File: src/rtl/exception_seq_if.sv
// Memory and register-write bus between the exception sequencer and the datapath.
// The sequencer (master) drives the address-mux select, the read strobe and the
// EPC/PC write ports. The memory/datapath side (slave) returns the read data.
interface exception_seq_if;
  logic [2:0]  mem_addr_sel;
  logic        mem_rd;
  logic [31:0] mem_rdata;
  logic        epc_we;
  logic [31:0] epc_data;
  logic        pc_we;
  logic [31:0] pc_data;

  modport master (
    output mem_addr_sel,
    output mem_rd,
    output epc_we,
    output epc_data,
    output pc_we,
    output pc_data,
    input  mem_rdata
  );

  modport slave (
    input  mem_addr_sel,
    input  mem_rd,
    input  epc_we,
    input  epc_data,
    input  pc_we,
    input  pc_data,
    output mem_rdata
  );
endinterface

File: src/rtl/exception_seq.sv
// Multicycle-CPU exception sequencer.
// Detects invalid-opcode / overflow / divide-by-zero events in IDLE, saves EPC,
// points the memory-address mux at the matching vector (253/254/255), waits out
// the memory read latency and loads PC with the zero-extended vector byte.
// Optional build macro EXC_STATUS_EN adds sticky per-cause status bits
// (exc_status) with a synchronous clear (status_clr).
module exception_seq #(
  parameter int unsigned MEM_LAT   = 2,      // read latency, legal 1..15
  parameter logic [31:0] PC_OFFSET = 32'd4   // PC already incremented at detection
) (
  input  logic        clk,
  input  logic        rst_n,
  input  logic        exc_opcode,
  input  logic        exc_ovf,
  input  logic        exc_div0,
  input  logic [31:0] pc_cur,
`ifdef EXC_STATUS_EN
  input  logic        status_clr,
  output logic [2:0]  exc_status,
`endif
  exception_seq_if.master bus,
  output logic [1:0]  cause,
  output logic        busy,
  output logic        done
);

  typedef enum logic [1:0] {
    IDLE = 2'd0,
    SAVE = 2'd1,
    WAIT = 2'd2,
    LOAD = 2'd3
  } state_t;

  // Counter preload: WAIT lasts MEM_LAT-1 cycles so LOAD lands on valid data.
  localparam logic [3:0] CNT_INIT = 4'(MEM_LAT - 1);
  localparam bit         HAS_WAIT = (MEM_LAT > 1);

  state_t      state_q;
  logic [3:0]  cnt_q;
  logic [1:0]  cause_q;
  logic [31:0] epc_q;
  logic [2:0]  sel_q;
  logic        mem_rd_q;
  logic        epc_we_q;
  logic        pc_we_q;
  logic        done_q;
  logic        busy_q;

  logic        exc_any;
  logic [1:0]  cause_d;

  // Priority encode the incoming events: opcode > ovf > div0.
  always_comb begin
    cause_d = 2'd0;
    if (exc_opcode)      cause_d = 2'd1;
    else if (exc_ovf)    cause_d = 2'd2;
    else if (exc_div0)   cause_d = 2'd3;
  end

  assign exc_any = exc_opcode | exc_ovf | exc_div0;

  // Sequencer FSM with registered control outputs decoded on state entry.
  always_ff @(posedge clk or negedge rst_n) begin
    if (!rst_n) begin
      state_q  <= IDLE;
      cnt_q    <= 4'd0;
      cause_q  <= 2'd0;
      epc_q    <= 32'd0;
      sel_q    <= 3'd0;
      mem_rd_q <= 1'b0;
      epc_we_q <= 1'b0;
      pc_we_q  <= 1'b0;
      done_q   <= 1'b0;
      busy_q   <= 1'b0;
    end else begin
      case (state_q)
        IDLE: begin
          if (exc_any) begin
            state_q  <= SAVE;
            cause_q  <= cause_d;
            epc_q    <= pc_cur - PC_OFFSET;
            sel_q    <= {1'b0, cause_d} + 3'd1;
            mem_rd_q <= 1'b1;
            epc_we_q <= 1'b1;
            busy_q   <= 1'b1;
          end
        end
        SAVE: begin
          mem_rd_q <= 1'b0;
          epc_we_q <= 1'b0;
          cnt_q    <= CNT_INIT;
          if (HAS_WAIT) begin
            state_q <= WAIT;
          end else begin
            state_q <= LOAD;
            pc_we_q <= 1'b1;
            done_q  <= 1'b1;
          end
        end
        WAIT: begin
          cnt_q <= cnt_q - 4'd1;
          if (cnt_q == 4'd1) begin
            state_q <= LOAD;
            pc_we_q <= 1'b1;
            done_q  <= 1'b1;
          end
        end
        LOAD: begin
          state_q <= IDLE;
          sel_q   <= 3'd0;
          pc_we_q <= 1'b0;
          done_q  <= 1'b0;
          busy_q  <= 1'b0;
        end
        default: begin
          state_q <= IDLE;
        end
      endcase
    end
  end

`ifdef EXC_STATUS_EN
  logic [2:0] status_q;
  logic [2:0] status_set;

  // Status set sources: serviced cause on SAVE entry, any event seen while busy.
  always_comb begin
    status_set = 3'b000;
    if (state_q == IDLE) begin
      if (exc_any) begin
        status_set[cause_d - 2'd1] = 1'b1;
      end
    end else begin
      status_set = {exc_div0, exc_ovf, exc_opcode};
    end
  end

  // Sticky status bits; a set in the same cycle as a clear wins.
  always_ff @(posedge clk or negedge rst_n) begin
    if (!rst_n) begin
      status_q <= 3'b000;
    end else begin
      status_q <= (status_clr ? 3'b000 : status_q) | status_set;
    end
  end

  assign exc_status = status_q;
`endif

  assign bus.mem_addr_sel = sel_q;
  assign bus.mem_rd       = mem_rd_q;
  assign bus.epc_we       = epc_we_q;
  assign bus.epc_data     = epc_we_q ? epc_q : 32'd0;
  assign bus.pc_we        = pc_we_q;
  // Read data is only valid in LOAD, so it is gated rather than registered.
  assign bus.pc_data      = pc_we_q ? {24'd0, bus.mem_rdata[7:0]} : 32'd0;
  assign cause            = cause_q;
  assign busy             = busy_q;
  assign done             = done_q;

endmodule

File: src/flat_wrapper.sv
// flat-port wrapper written by rule: the top's interface ports become plain ports
module exception_seq_flat 
#(
  parameter int unsigned MEM_LAT   = 2,                                  
  parameter logic [31:0] PC_OFFSET = 32'd4                                         
)
  (clk, rst_n, exc_opcode, exc_ovf, exc_div0, pc_cur, cause, busy, done, bus_mem_addr_sel, bus_mem_rd, bus_epc_we, bus_epc_data, bus_pc_we, bus_pc_data, bus_mem_rdata);
  exception_seq_if bus_i ();
  input  logic clk;
  input  logic rst_n;
  input  logic exc_opcode;
  input  logic exc_ovf;
  input  logic exc_div0;
  input  logic [31:0] pc_cur;
  output logic [1:0] cause;
  output logic busy;
  output logic done;
  output wire logic [$bits(bus_i.mem_addr_sel)-1:0] bus_mem_addr_sel;
  output wire logic [$bits(bus_i.mem_rd)-1:0] bus_mem_rd;
  output wire logic [$bits(bus_i.epc_we)-1:0] bus_epc_we;
  output wire logic [$bits(bus_i.epc_data)-1:0] bus_epc_data;
  output wire logic [$bits(bus_i.pc_we)-1:0] bus_pc_we;
  output wire logic [$bits(bus_i.pc_data)-1:0] bus_pc_data;
  input wire logic [$bits(bus_i.mem_rdata)-1:0] bus_mem_rdata;
  assign bus_mem_addr_sel = bus_i.mem_addr_sel;
  assign bus_mem_rd = bus_i.mem_rd;
  assign bus_epc_we = bus_i.epc_we;
  assign bus_epc_data = bus_i.epc_data;
  assign bus_pc_we = bus_i.pc_we;
  assign bus_pc_data = bus_i.pc_data;
  assign bus_i.mem_rdata = bus_mem_rdata;
  exception_seq #(.MEM_LAT(MEM_LAT), .PC_OFFSET(PC_OFFSET)) u_core (.clk(clk), .rst_n(rst_n), .exc_opcode(exc_opcode), .exc_ovf(exc_ovf), .exc_div0(exc_div0), .pc_cur(pc_cur), .bus(bus_i), .cause(cause), .busy(busy), .done(done));
endmodule
File: config.mk
export PLATFORM = ihp-sg13g2
export DESIGN_NAME = exception_seq_flat
export DESIGN_NICKNAME = d
export VERILOG_FILES = /design/src/rtl/exception_seq_if.sv /design/src/rtl/exception_seq.sv /design/src/flat_wrapper.sv
export SDC_FILE = /design/constraint.sdc
export NUM_CORES = 1
export LEC_CHECK = 0
export BUFFER_PORTS_ARGS = -buffer_cell sg13g2_buf_2
export CAP_MARGIN = 20
export CORE_MARGIN = 24
export CORE_UTILIZATION = 45
export CTS_BUF_LIST = sg13g2_buf_8
export DETAILED_ROUTE_END_ITERATION = 8
export GPL_ROUTABILITY_DRIVEN = 0
export PLACE_DENSITY = 0.83
export SKIP_LAST_GASP = 1
export SYNTH_ARGS = -nofsm -noshare
export SYNTH_HDL_FRONTEND = slang
export SYNTH_SLANG_ARGS = --single-unit
File: constraint.sdc
create_clock -name clk -period 1 [get_ports clk]
set_input_delay 0.05 -clock clk [delete_from_list [all_inputs] [get_ports clk]]
set_output_delay 0.05 -clock clk [all_outputs]
set_load 0.05 [all_outputs]
==> metrics.md, run 1 <==
| Metric | Value |
|---|---|
| Max-fanout violation count | `0` |
| Total grt overflow | `0` |
| Hold Path Class | `input pin to register` |
| Worst-path clk slew | `0.03 ns` |
| Worst slew pin tran | `around 0.20 ns` |
| DR vias/cell | `between 5 and 6` |
| Overall routing resource usage | `about 7.2%` |
| Via count | `2729` |
| CP max-delay cell | `nor4_1` |
| Mapped Avg Cell Area | `15.0 µm²` |
| Post-Syn Area | `approximately 5000 µm²` |
| Drt first pass iters | `4` |
| Area growth syn-to-layout | `35.8%` |
| Largest net degree at the start of global routing | `9` |
| Clk sinks | `46` |
| Die area | `around 23000 µm²` |
| Worst Setup Start Kind | `input pin` |
| Core area | `10700 µm²` |
| MaxCap Viol Count | `0` |
| # Taps | `0` |
| I/O Pins | `143` |
| Post-route setup slack | `-0.00500 ns` |
| Worst Setup End Kind | `register` |
| Final Max Slew Viols | `0` |
| CTS H-tree lvls | `3` |
| Setup violators final | `1` |
| Critical Path, Cell by Cell | `buf_2, nor4_1, buf_2, nand4_1, buf_2, nor4_2, buf_2, nand3b_1, nand4_1` |
| Num CTS Buffers | `9` |
| CTS root buf | `buf_8` |
| Detailed-route wire length | `approximately 13000 µm` |
| Longest Clk Path Bufs | `2` |
| Sum Neg Setup Slack | `-0.00500 ns` |
| CTS tree | `built` |
| Layout Nets | `between 500 and 600` |
| Inst Count DP | `488` |
| Chip width | `153 µm` |
| Vias in the first global route | `2787` |
| Antenna violation net count after detailed routing | `0` |
| Fin crit period | `about 1.0 ns` |
| Power per cell area | `roughly 1400 nW/µm²` |
| Leak | `between 200 and 300 nW` |
| Drc violations | `0` |
| Layout cell share with drive strength beyond 1 | `28.1%` |
| Gate Count Post-Synth | `approximately 330` |
| Max IR drop VDD | `13900 µV` |
| Clock skew | `between 0.005 and 0.006 ns` |
| Fmax | `0.995 GHz` |
| Hold buffer count at CTS | `0` |
| Final Util | `a little over three fifths` |
| CP required | `about 1.0 ns` |
| Flops & latches, synth | `between 40 and 50` |
| CP Class | `input pin to register` |
| Hold path depth | `2` |
| Total inserted antenna cells | `0` |
| RSZ-0062 raised after global routing | `yes` |
| Die height | `roughly 150 µm` |
| Critical path's most frequent cell | `buf_2` |
| Synth area leader | `dfrbpq_1` |
| Period utilization | `100%` |
| Register area share after synthesis | `45.2%` |
| Critical path fanouts, max | `5` |
| Row cnt | `27` |
| Max-slew headroom | `about nine tenths` |
| Top cell type's share of synthesized area | `45.2%` |
| CP peak stage delay | `approximately 0.18 ns` |
| Iter 0 DRT Violations | `approximately 180` |
| Failing checks | `setup timing` |
| Worst r2r path cells | `6` |
| Worst-Skew Late Latency | `~0.18 ns` |
| Buffers added on ports | `94` |
| Final Hold Vio Count | `0` |
| Yosys cell types | `29` |
| Initial core utilization | `46.5%` |
| Global-route wire length before repair | `approximately 19000 µm` |
| WP data arrival | `~1.1 ns` |
| Drt wl/cell | `roughly 25 µm` |
| Outcome | `finished, violations left` |
| DP Wirelength | `between 10000 and 15000 µm` |
| Yosys warns | `1` |
| Leading post-synthesis cells by cell area | `dfrbpq_1 (45%), and2_1 (7.5%), o21ai_1 (7.5%), buf_1 (5.5%), xnor2_1 (5.2%)` |
| Initial antenna violation count | `0` |
| Final Non-Filler Cells | `505` |
flip-flops by register name, indices dropped and copies added, names as in the netlist:
name / cells
u_core.epc_q: 32
u_core.cnt_q: 4
u_core.bus.mem_addr_sel: 3
u_core.cause: 2
u_core.state_q: 2
u_core.bus.mem_rd: 1
u_core.bus.pc_we: 1
u_core.busy: 1
cell type report:
class                           instances  area, µm²
Clock buffer                            9        212
Clock inverter                          2       10.9
Fill cell                             582       3960
Inverter                               10       54.4
Multi-Input combinational cell        233       2390
Sequential cell                        46       2260
Tie cell                               24        174
Timing Repair Buffer                  181       1680
kinds of logic after synthesis:
logic type                share of synthesized area [%]
other                                             0.146
and+or+nand+nor                                    29.1
buffers and inverters                              7.57
AOI/OAI and AO/OA                                  10.8
xor gates and xnor gates                           6.40
DFF                                                45.2
muxes                                             0.728
Yosys cell counts (all sizes together):
master,count
o21ai,41
nor2,11
nor4,8
a21o,1
a22oi,6
or4,4
a21oi,10
nand3b,6
nand2b,7
inv,10
nand3,6
nand4,3
dfrbpq,46
xnor2,18
and2,41
nand2,34
mux2,2
xor2,4
nor2b,8
tielo,1
and4,1
or2,3
nor3,15
or3,4
buf,42
cell usage in the layout, fill, tap and decap left out, drive strengths merged:
cell type and count:
buf 190, dfrbpq 46, and2 41, o21ai 41, nand2 34, tielo 24
xnor2 18, nor3 15, inv 12, nor2 11, a21oi 10, nor2b 8
nor4 8, nand2b 7, nand3 6, a22oi 6, nand3b 6, or4 4
or3 4, xor2 4, or2 3, nand4 3, mux2 2, a21o 1
and4 1
where the power goes:
group | internal [W] | switching [W]
logic | 0.00158 | 0.00302
clock network | 0.000667 | 0.000467
registers | 0.00373 | 0.000341
total | 0.00597 | 0.00383
per-stage QoR:
stage	power (W)	hold WS, ns	instance area, µm²	setup WS (ns)
6_report	0.00980	0.0591	6770	-0.00500
5_1_grt	0.0103	0.0492	6770	-0.113
4_1_cts	0.00983	0.0445	6650	-0.0169
3_5_place_dp	0.00868	0.233	6370	-0.229
3_3_place_gp	0.00853	0.227	6370	-0.225
2_1_floorplan	0.00711	0.129	5160	-0.00695
worst max-delay path, delay by kind of cell:
family | cells | cell delay [ns]
AND/OR/NAND/NOR | 5 | 0.57
buffers and inverters | 4 | 0.41
routing by layer:
metal	wire length, µm	track usage [%]	part of all wire, %	up-vias
Metal3	5810	11.8	46	54
Metal1	-	-	-	1448
Metal5	0	0	0	-
Metal2	6530	17.5	51	1227
Metal4	407	0.135	3.2	0
worst paths after layout:
kind	end	slack [ns]	from
worst min-delay path	u_core.cause[1]$_DFFE_PN0P_	0.06	exc_opcode
worst min register to register	u_core.epc_q[12]$_DFFE_PN0P_	0.28	u_core.epc_q[12]$_DFFE_PN0P_
min in group asynchronous	u_core.bus.mem_addr_sel[2]$_DFFE_PN0P_	0.23	rst_n
worst max-delay path	u_core.epc_q[29]$_DFFE_PN0P_	-0.005	pc_cur[10]
worst max register to register	u_core.cnt_q[3]$_DFFE_PN0P_	0.06	u_core.state_q[0]$_DFFE_PN0P_
max in group asynchronous	u_core.epc_q[12]$_DFFE_PN0P_	0.56	rst_n
what timing repair did:
action,CTS,global route
gates resized for setup,4,13
pin swaps,7,10
setup buffers,4,3
endpoints found under the hold margin,0,0
endpoints found under the setup margin,14,39
(Power assumes the default switching activity.)
==> run 2: changes to the inputs <==
--- a/config.mk
+++ b/config.mk
@@ -5,14 +5,15 @@
 export SDC_FILE = /design/constraint.sdc
 export NUM_CORES = 1
 export LEC_CHECK = 0
+export ABC_AREA = 1
 export BUFFER_PORTS_ARGS = -buffer_cell sg13g2_buf_2
 export CAP_MARGIN = 20
 export CORE_MARGIN = 24
-export CORE_UTILIZATION = 45
+export CORE_UTILIZATION = 44
 export CTS_BUF_LIST = sg13g2_buf_8
 export DETAILED_ROUTE_END_ITERATION = 8
 export GPL_ROUTABILITY_DRIVEN = 0
-export PLACE_DENSITY = 0.83
+export PLACE_DENSITY = 0.82
 export SKIP_LAST_GASP = 1
 export SYNTH_ARGS = -nofsm -noshare
 export SYNTH_HDL_FRONTEND = slang
==> run 2 against run 1 <==
Compared with the run above:
- the flow still finishes with violations (setup timing)
- sequential share of layout area up 0.92 points
- combinational power is 8.7% lower
- critical path depth grew 4
- core utilization increased by 1.3 points
- cell count up 4.2%
- register-to-register slack is essentially flat
- largest power group unchanged
==> metrics.md, run 2 <==
| Metric | Value |
|---|---|
| Drt first pass iters | `4 (unchanged)` |
| Mapped Avg Cell Area | `13.2 µm² (was 15.0 µm²)` |
| Setup violators final | `19 (was 1)` |
| Worst Setup End Kind | `register (unchanged)` |
| Worst R2R Start | `u_core.state_q[0]$_DFFE_PN0P_ (unchanged)` |
| Metal2 WL | `6480 µm (was 6530 µm)` |
| Sum Neg Setup Slack | `-5.09 ns (was -0.00500 ns)` |
| Leak | `272 nW (was 289 nW)` |
| Iter 0 DRT Violations | `144 (was 175)` |
| Biggest register | `u_core.epc_q (unchanged)` |
| Layout cell share with drive strength beyond 1 | `29.1% (was 28.1%)` |
| Global-route wire length before repair | `17600 µm (was 18800 µm)` |
| Yosys warns | `1 (unchanged)` |
| Max IR drop VDD | `11800 µV (was 13900 µV)` |
| Fmax | `0.734 GHz (was 0.995 GHz)` |
| Vias in the first global route | `2665 (was 2787)` |
| Flops & latches, synth | `46 (unchanged)` |
| Post-synth top flop | `dfrbpq_1 (unchanged)` |
| Row cnt | `26 (was 27)` |
| Die height | `152 µm (was 153 µm)` |
| I/O Pins | `143 (unchanged)` |
| Via count | `2619 (was 2729)` |
| Area of the multi-input gates | `1920 µm² (was 2390 µm²)` |
| Post-route setup slack | `-0.362 ns (was -0.00500 ns)` |
| Max-slew headroom | `92.8% (was 91.9%)` |
| # Taps | `0 (unchanged)` |
| CTS root buf | `buf_8 (unchanged)` |
| WP data arrival | `1.41 ns (was 1.05 ns)` |
| Post-place instance area | `6170 µm² (was 6370 µm²)` |
| Chip width | `152 µm (was 153 µm)` |
| Place WS | `-0.534 ns (was -0.229 ns)` |
| Core area | `10200 µm² (was 10700 µm²)` |
| Worst slew pin tran | `0.181 ns (was 0.204 ns)` |
| Period utilization | `136% (was 100%)` |
| Worst setup endpoint | `u_core.epc_q[31]$_DFFE_PN0P_ (was u_core.epc_q[29]$_DFFE_PN0P_)` |
| Fin crit period | `1.36 ns (was 1.00 ns)` |
| FF-to-FF setup slack | `0.05 ns (was 0.06 ns)` |
| Drc violations | `0 (unchanged)` |
| Power per cell area | `1410 nW/µm² (was 1450 nW/µm²)` |
| Overall routing resource usage | `6.68% (was 7.21%)` |
| Worst-Skew Late Latency | `0.17 ns (was 0.18 ns)` |
| CP required | `1.05 ns (was 1.04 ns)` |
| Post-Syn Area | `4780 µm² (was 4990 µm²)` |
| Longest Clk Path Bufs | `2 (unchanged)` |
| Buffers added on ports | `94 (unchanged)` |
| Gate Count Post-Synth | `361 (was 332)` |
| CTS tree | `built (unchanged)` |
| CP Class | `input pin to register (unchanged)` |
| DR vias/cell | `4.98 (was 5.40)` |
| Num CTS Buffers | `9 (unchanged)` |
| Drt wl/cell | `22.4 µm (was 25.2 µm)` |
| Detailed-route wire length | `11800 µm (was 12700 µm)` |
| # fillers | `535 (was 582)` |
| Top cell type's share of synthesized area | `47.1% (was 45.2%)` |
| CTS H-tree lvls | `3 (unchanged)` |
| RSZ-0062 raised after global routing | `yes (unchanged)` |
| Commonest non-fill, non-tap cell in the layout | `buf_2 (unchanged)` |
| MaxCap Viol Count | `0 (unchanged)` |
| Layout Nets | `595 (was 574)` |
| Hold Path Class | `input pin to register (unchanged)` |
| Final Util | `64.4% (was 63.1%)` |
| Top-count cell post-synth | `inv_1 (was dfrbpq_1)` |
| Worst-path clk slew | `0.03 ns (about the same)` |
| Die area | `23200 µm² (was 23500 µm²)` |
| Initial antenna violation count | `0 (unchanged)` |
| Max reg flops | `32 (unchanged)` |
| Initial core utilization | `46.7% (was 46.5%)` |
| Total inserted antenna cells | `0 (unchanged)` |
| Synth area leader | `dfrbpq_1 (unchanged)` |
| Commonest non-fill, non-tap cells in the layout | `buf_2 (101), inv_1 (69), nand2_1 (57), buf_1 (57), dfrbpq_1 (45) (was buf_2 (105), buf_1 (64), dfrbpq_1 (45))` |
| Max-fanout violation count | `0 (unchanged)` |
| Failing checks | `setup timing (unchanged)` |
| Critical Path Start | `pc_cur[3] (was pc_cur[10])` |
| Synth top cells by count | `inv_1 (73), nand2_1 (63), dfrbpq_1 (46), buf_1 (37), a21oi_1 (30) (was dfrbpq_1 (46), and2_1 (41), o21ai_1 (41), buf_1 (38), nand2_1 (34))` |
| Clk sinks | `46 (unchanged)` |
| Outcome | `finished, violations left (unchanged)` |
| Critical path fanouts, max | `5 (unchanged)` |
| Worst Setup Start Kind | `input pin (unchanged)` |
| Register area share after synthesis | `47.1% (was 45.2%)` |
| R2r endpoint | `u_core.epc_q[23]$_DFFE_PN0P_ (was u_core.cnt_q[3]$_DFFE_PN0P_)` |
| Metal4 WL | `326 µm (was 407 µm)` |
| Total grt overflow | `0 (unchanged)` |
| Final Hold Vio Count | `0 (unchanged)` |
| Metal3 WL | `4960 µm (was 5810 µm)` |
| Register Area | `2260 µm² (unchanged)` |
| Final Max Slew Viols | `0 (unchanged)` |
| DP Wirelength | `9690 µm (was 10600 µm)` |
| Antenna violation net count after detailed routing | `0 (unchanged)` |
| Post-route cell area | `6590 µm² (was 6770 µm²)` |
| Largest net degree at the start of global routing | `9 (unchanged)` |
| Worst r2r path cells | `6 (unchanged)` |
| Leading post-synthesis cells by cell area | `dfrbpq_1 (47%), nand2_1 (9.6%), inv_1 (8.3%), a21oi_1 (5.7%), buf_1 (5.6%) (was dfrbpq_1 (45%), and2_1 (7.5%), o21ai_1 (7.5%), buf_1 (5.5%), xnor2_1 (5.2%))` |
| Clock skew | `0.00433 ns (was 0.00517 ns)` |
| Area growth syn-to-layout | `37.7% (was 35.8%)` |
| Yosys cell types | `25 (was 29)` |
## run 2: layout make-up
| class | instances | share of cell area (%) |
|---|---|---|
| clock buffer | 9 | 3.22 |
| timing repair buffer | 169 | 24.3 |
| clock inverter | 2 | 0.165 |
| inverter | 73 | 6.25 |
| tie | 24 | 2.64 |
| sequential | 46 | 34.2 |
| multi-input combinational | 203 | 29.2 |
## run 2: timing repair
item	CTS	global route
pin swaps	3	7
setup buffers	1	6
gates resized for setup	5	28
hold endpoints to repair	0	0
endpoints found under the setup margin	24	53
hold buffers	0	0
## run 2: through the flow
step / std cells / power (W) / hold WS (ns)
finish: 526 / 0.00931 / 0.0659
global route: 526 / 0.00985 / 0.0562
CTS: 522 / 0.00931 / 0.0590
detailed placement: 511 / 0.00815 / 0.233
global placement: 511 / 0.00805 / 0.235
floorplan: 384 / 0.00675 / 0.130
## run 2: power breakdown
part | switching, W | total, W | internal, W
clock network | 0.000454 | 0.00112 | 0.000667
registers | 0.000296 | 0.00399 | 0.00369
logic | 0.00283 | 0.00420 | 0.00137
## run 2: worst min path at each step
stage	startpoint	endpoint	depth (start not counted)
2_1_floorplan	exc_ovf	u_core.cause[0]$_DFFE_PN0P_	1
3_3_place_gp	pc_cur[29]	u_core.epc_q[29]$_DFFE_PN0P_	3
3_5_place_dp	exc_ovf	u_core.cause[0]$_DFFE_PN0P_	2
4_1_cts	pc_cur[29]	u_core.epc_q[29]$_DFFE_PN0P_	3
5_1_grt	pc_cur[0]	u_core.epc_q[0]$_DFFE_PN0P_	2
6_report	pc_cur[23]	u_core.epc_q[23]$_DFFE_PN0P_	3
## run 2: critical path, cell delays in order
cell      delay (ns)
buf_16          0.06
nor2_2          0.06
nand4_1         0.16
nor3_2          0.12
nand4_1         0.16
nor3_2          0.11
nand4_1         0.10
buf_2           0.12
nor3_2          0.15
nand3_1         0.14
nand2b_1        0.08
nand3_1         0.07
nand2_1         0.05
## run 2: cell families after synthesis
kind of cell | synth area share, %
buffers and inverters | 14.4
AOI/OAI and AO/OA | 14.0
DFF | 47.1
muxes | 0.759
other | 0.152
xor gates and xnor gates | 2.73
and+or+nand+nor | 20.8
## run 2: metal layers
layer	global-route usage, %	part of all wire [%]	vias up
Metal1	-	-	1437
Metal2	17.4	55	1121
Metal3	10.1	42	61
Metal4	0.0771	2.8	0
Metal5	0	0	-
==> run 3: changes to the inputs <==
--- a/config.mk
+++ b/config.mk
@@ -14,6 +14,7 @@
 export DETAILED_ROUTE_END_ITERATION = 8
 export GPL_ROUTABILITY_DRIVEN = 0
 export PLACE_DENSITY = 0.82
+export REMOVE_ABC_BUFFERS = 1
 export SKIP_LAST_GASP = 1
 export SYNTH_ARGS = -nofsm -noshare
 export SYNTH_HDL_FRONTEND = slang
==> run 3 against run 2 <==
Compared with the run above:
- the run still ends with setup timing unresolved
- sequential power is essentially flat
- core utilization shrank 1.6 points
- first-iteration DRC count shrank 6.9%
- clock power is essentially flat
- total power shrank 0.33%
- critical path depth shrank 1
- setup slack lost 0.035 ns
- count of clock-buffer cells in the layout is the same
- sequential share of layout area grew 0.88 points
- fmax shrank 2.5%
- largest cell class unchanged
- die area is the same
- global-route usage grew 0.11 points
==> metrics.md, run 3 (same netlist as run 2, synthesis figures left out) <==
| Metric | Value |
|---|---|
| Outcome | `finished, violations left (unchanged)` |
| Failing checks | `setup timing (unchanged)` |
| # Taps | `0 (unchanged)` |
| Metal3 WL | `5390 µm (was 4960 µm)` |
| Drt wl/cell | `22.7 µm (was 22.4 µm)` |
| Hold buffer count at CTS | `0 (unchanged)` |
| DR vias/cell | `5.01 (was 4.98)` |
| Antenna violation net count after detailed routing | `0 (unchanged)` |
| Iter 0 DRT Violations | `134 (was 144)` |
| Commonest non-fill, non-tap cells in the layout | `buf_2 (100), inv_1 (70), nand2_1 (61) (was buf_2 (101), inv_1 (69), nand2_1 (57), buf_1 (57), dfrbpq_1 (45))` |
| Total grt overflow | `0 (unchanged)` |
| Register Area | `2260 µm² (unchanged)` |
| Via count | `2592 (was 2619)` |
| Drc violations | `0 (unchanged)` |
| CP required | `1.06 ns (was 1.05 ns)` |
| Initial core utilization | `46.7% (unchanged)` |
| Die area | `23200 µm² (unchanged)` |
| I/O Pins | `143 (unchanged)` |
| Core area | `10200 µm² (unchanged)` |
| Die height | `152 µm (unchanged)` |
| Hold WS | `0.0557 ns (was 0.0659 ns)` |
| Layout cell share with drive strength beyond 1 | `26.7% (was 29.1%)` |
| Leak | `276 nW (was 272 nW)` |
| Num CTS Buffers | `9 (unchanged)` |
| Max reg flops | `32 (unchanged)` |
| Overall routing resource usage | `6.79% (was 6.68%)` |
| Clock skew | `0.00472 ns (was 0.00433 ns)` |
| CTS H-tree lvls | `3 (unchanged)` |
| Fin crit period | `1.40 ns (was 1.36 ns)` |
| Area growth syn-to-layout | `34.3% (was 37.7%)` |
| # fillers | `556 (was 535)` |
| Worst Setup End Kind | `register (unchanged)` |
| Period utilization | `140% (was 136%)` |
| Global-route wire length before repair | `17800 µm (was 17600 µm)` |
| CP Class | `input pin to register (unchanged)` |
| Clk sinks | `46 (unchanged)` |
| Largest net degree at the start of global routing | `9 (unchanged)` |
| Area of the multi-input gates | `1860 µm² (was 1920 µm²)` |
| Hold path depth | `3 (unchanged)` |
| MaxCap Viol Count | `0 (unchanged)` |
| Total power | `0.00928 W (was 0.00931 W)` |
| Longest Clk Path Bufs | `2 (unchanged)` |
| Final Max Slew Viols | `0 (unchanged)` |
| Row cnt | `26 (unchanged)` |
| Inst Count DP | `500 (was 511)` |
| Drt first pass iters | `4 (unchanged)` |
| Commonest non-fill, non-tap cell in the layout | `buf_2 (unchanged)` |
| Worst slew pin tran | `0.230 ns (was 0.181 ns)` |
| Uppermost routed layer | `Metal4 (unchanged)` |
| Worst Setup Start Kind | `input pin (unchanged)` |
| Total inserted antenna cells | `0 (unchanged)` |
| CTS root buf | `buf_8 (unchanged)` |
| Critical path fanouts, max | `6 (was 5)` |
| Setup violators final | `19 (unchanged)` |
| Initial antenna violation count | `0 (unchanged)` |
| Worst-Skew Late Latency | `0.18 ns (was 0.17 ns)` |
| Max IR drop VDD | `25900 µV (was 11800 µV)` |
| Post-route setup slack | `-0.397 ns (was -0.362 ns)` |
| Power per cell area | `1440 nW/µm² (was 1410 nW/µm²)` |
| Final Util | `62.7% (was 64.4%)` |
| Final Hold Vio Count | `0 (unchanged)` |
| Worst r2r path cells | `7 (was 6)` |
| Chip width | `152 µm (unchanged)` |
| Final Non-Filler Cells | `517 (was 526)` |
| Hold Path Class | `input pin to register (unchanged)` |
| Vias in the first global route | `2741 (was 2665)` |
| Metal2 WL | `6070 µm (was 6480 µm)` |
| DP Wirelength | `9820 µm (was 9690 µm)` |
| Layout Nets | `586 (was 595)` |
| Detailed-route wire length | `11700 µm (was 11800 µm)` |
| Max-slew headroom | `90.8% (was 92.8%)` |
| Worst-path clk slew | `0.03 ns (about the same)` |
| Biggest register | `u_core.epc_q (unchanged)` |
| Metal4 WL | `253 µm (was 326 µm)` |
| Fmax | `0.716 GHz (was 0.734 GHz)` |
| RSZ-0062 raised after global routing | `yes (unchanged)` |
| Max-fanout violation count | `0 (unchanged)` |
| Buffers added on ports | `94 (unchanged)` |
| WP data arrival | `1.45 ns (was 1.41 ns)` |
| CTS tree | `built (unchanged)` |
## run 3: changes by cell type in the layout (fill, tap and decap cells not counted), moves of 3 or more
cell and delta:
a21oi_1 +5, a21oi_2 -5, nand2_1 +4, buf_8 -3
nand2_2 -4, buf_1 -7
## run 3: final timing paths
kind | to | slack (ns) | start
worst max register to register | u_core.epc_q[15]$_DFFE_PN0P_ | 0.04 | u_core.state_q[0]$_DFFE_PN0P_
min in group asynchronous | u_core.epc_q[21]$_DFFE_PN0P_ | 0.10 | rst_n
max in group asynchronous | u_core.epc_q[2]$_DFFE_PN0P_ | 0.51 | rst_n
worst min register to register | u_core.epc_q[4]$_DFFE_PN0P_ | 0.29 | u_core.epc_q[4]$_DFFE_PN0P_
worst min-delay path | u_core.epc_q[29]$_DFFE_PN0P_ | 0.06 | pc_cur[29]
worst max-delay path | u_core.epc_q[30]$_DFFE_PN0P_ | -0.40 | pc_cur[3]
## run 3: area by class of cell
cell class / count / area share [%]
Inverter: 73 / 6.33
Clock buffer: 9 / 3.31
Tie cell: 24 / 2.71
Sequential cell: 46 / 35.1
Clock inverter: 2 / 0.169
Multi-Input combinational cell: 203 / 29.0
Timing Repair Buffer: 160 / 23.4
## run 3: critical path, cell delays in order
cell and delay (ns):
buf_16 0.06, nor2_2 0.06, nand4_1 0.16, nor3_2 0.12, nand4_1 0.16, nor3_2 0.11
nand4_1 0.10, buf_2 0.11, nor3_2 0.16, nand2_2 0.13, o21ai_1 0.14, a21oi_2 0.08
## run 3: repair_timing
item,CTS,global route
pin swaps,2,3
setup buffers,4,2
setup endpoints to repair,27,33
endpoints found under the hold margin,0,0
resized for setup,11,13
## run 3: stage by stage
stage	instance area, µm²	setup WS (ns)	setup TNS, ns
2_1_floorplan	4660	-0.831	-22.25
3_3_place_gp	6020	-0.561	-7.75
3_5_place_dp	6020	-0.610	-8.32
4_1_cts	6340	-0.354	-4.36
5_1_grt	6420	-0.511	-7.17
6_report	6420	-0.397	-4.85
## run 3: metal layers
metal   track usage [%]  vias up
Metal5                0        -
Metal4            0.251        0
Metal3             11.4       48
Metal2             16.1     1128
Metal1                -     1416
## run 3: where the power goes
| group | internal [W] | switching [W] |
|---|---|---|
| clock | 0.000667 | 0.000460 |
| sequential | 0.00369 | 0.000311 |
| combinational | 0.00137 | 0.00278 |
| total | 0.00573 | 0.00355 |
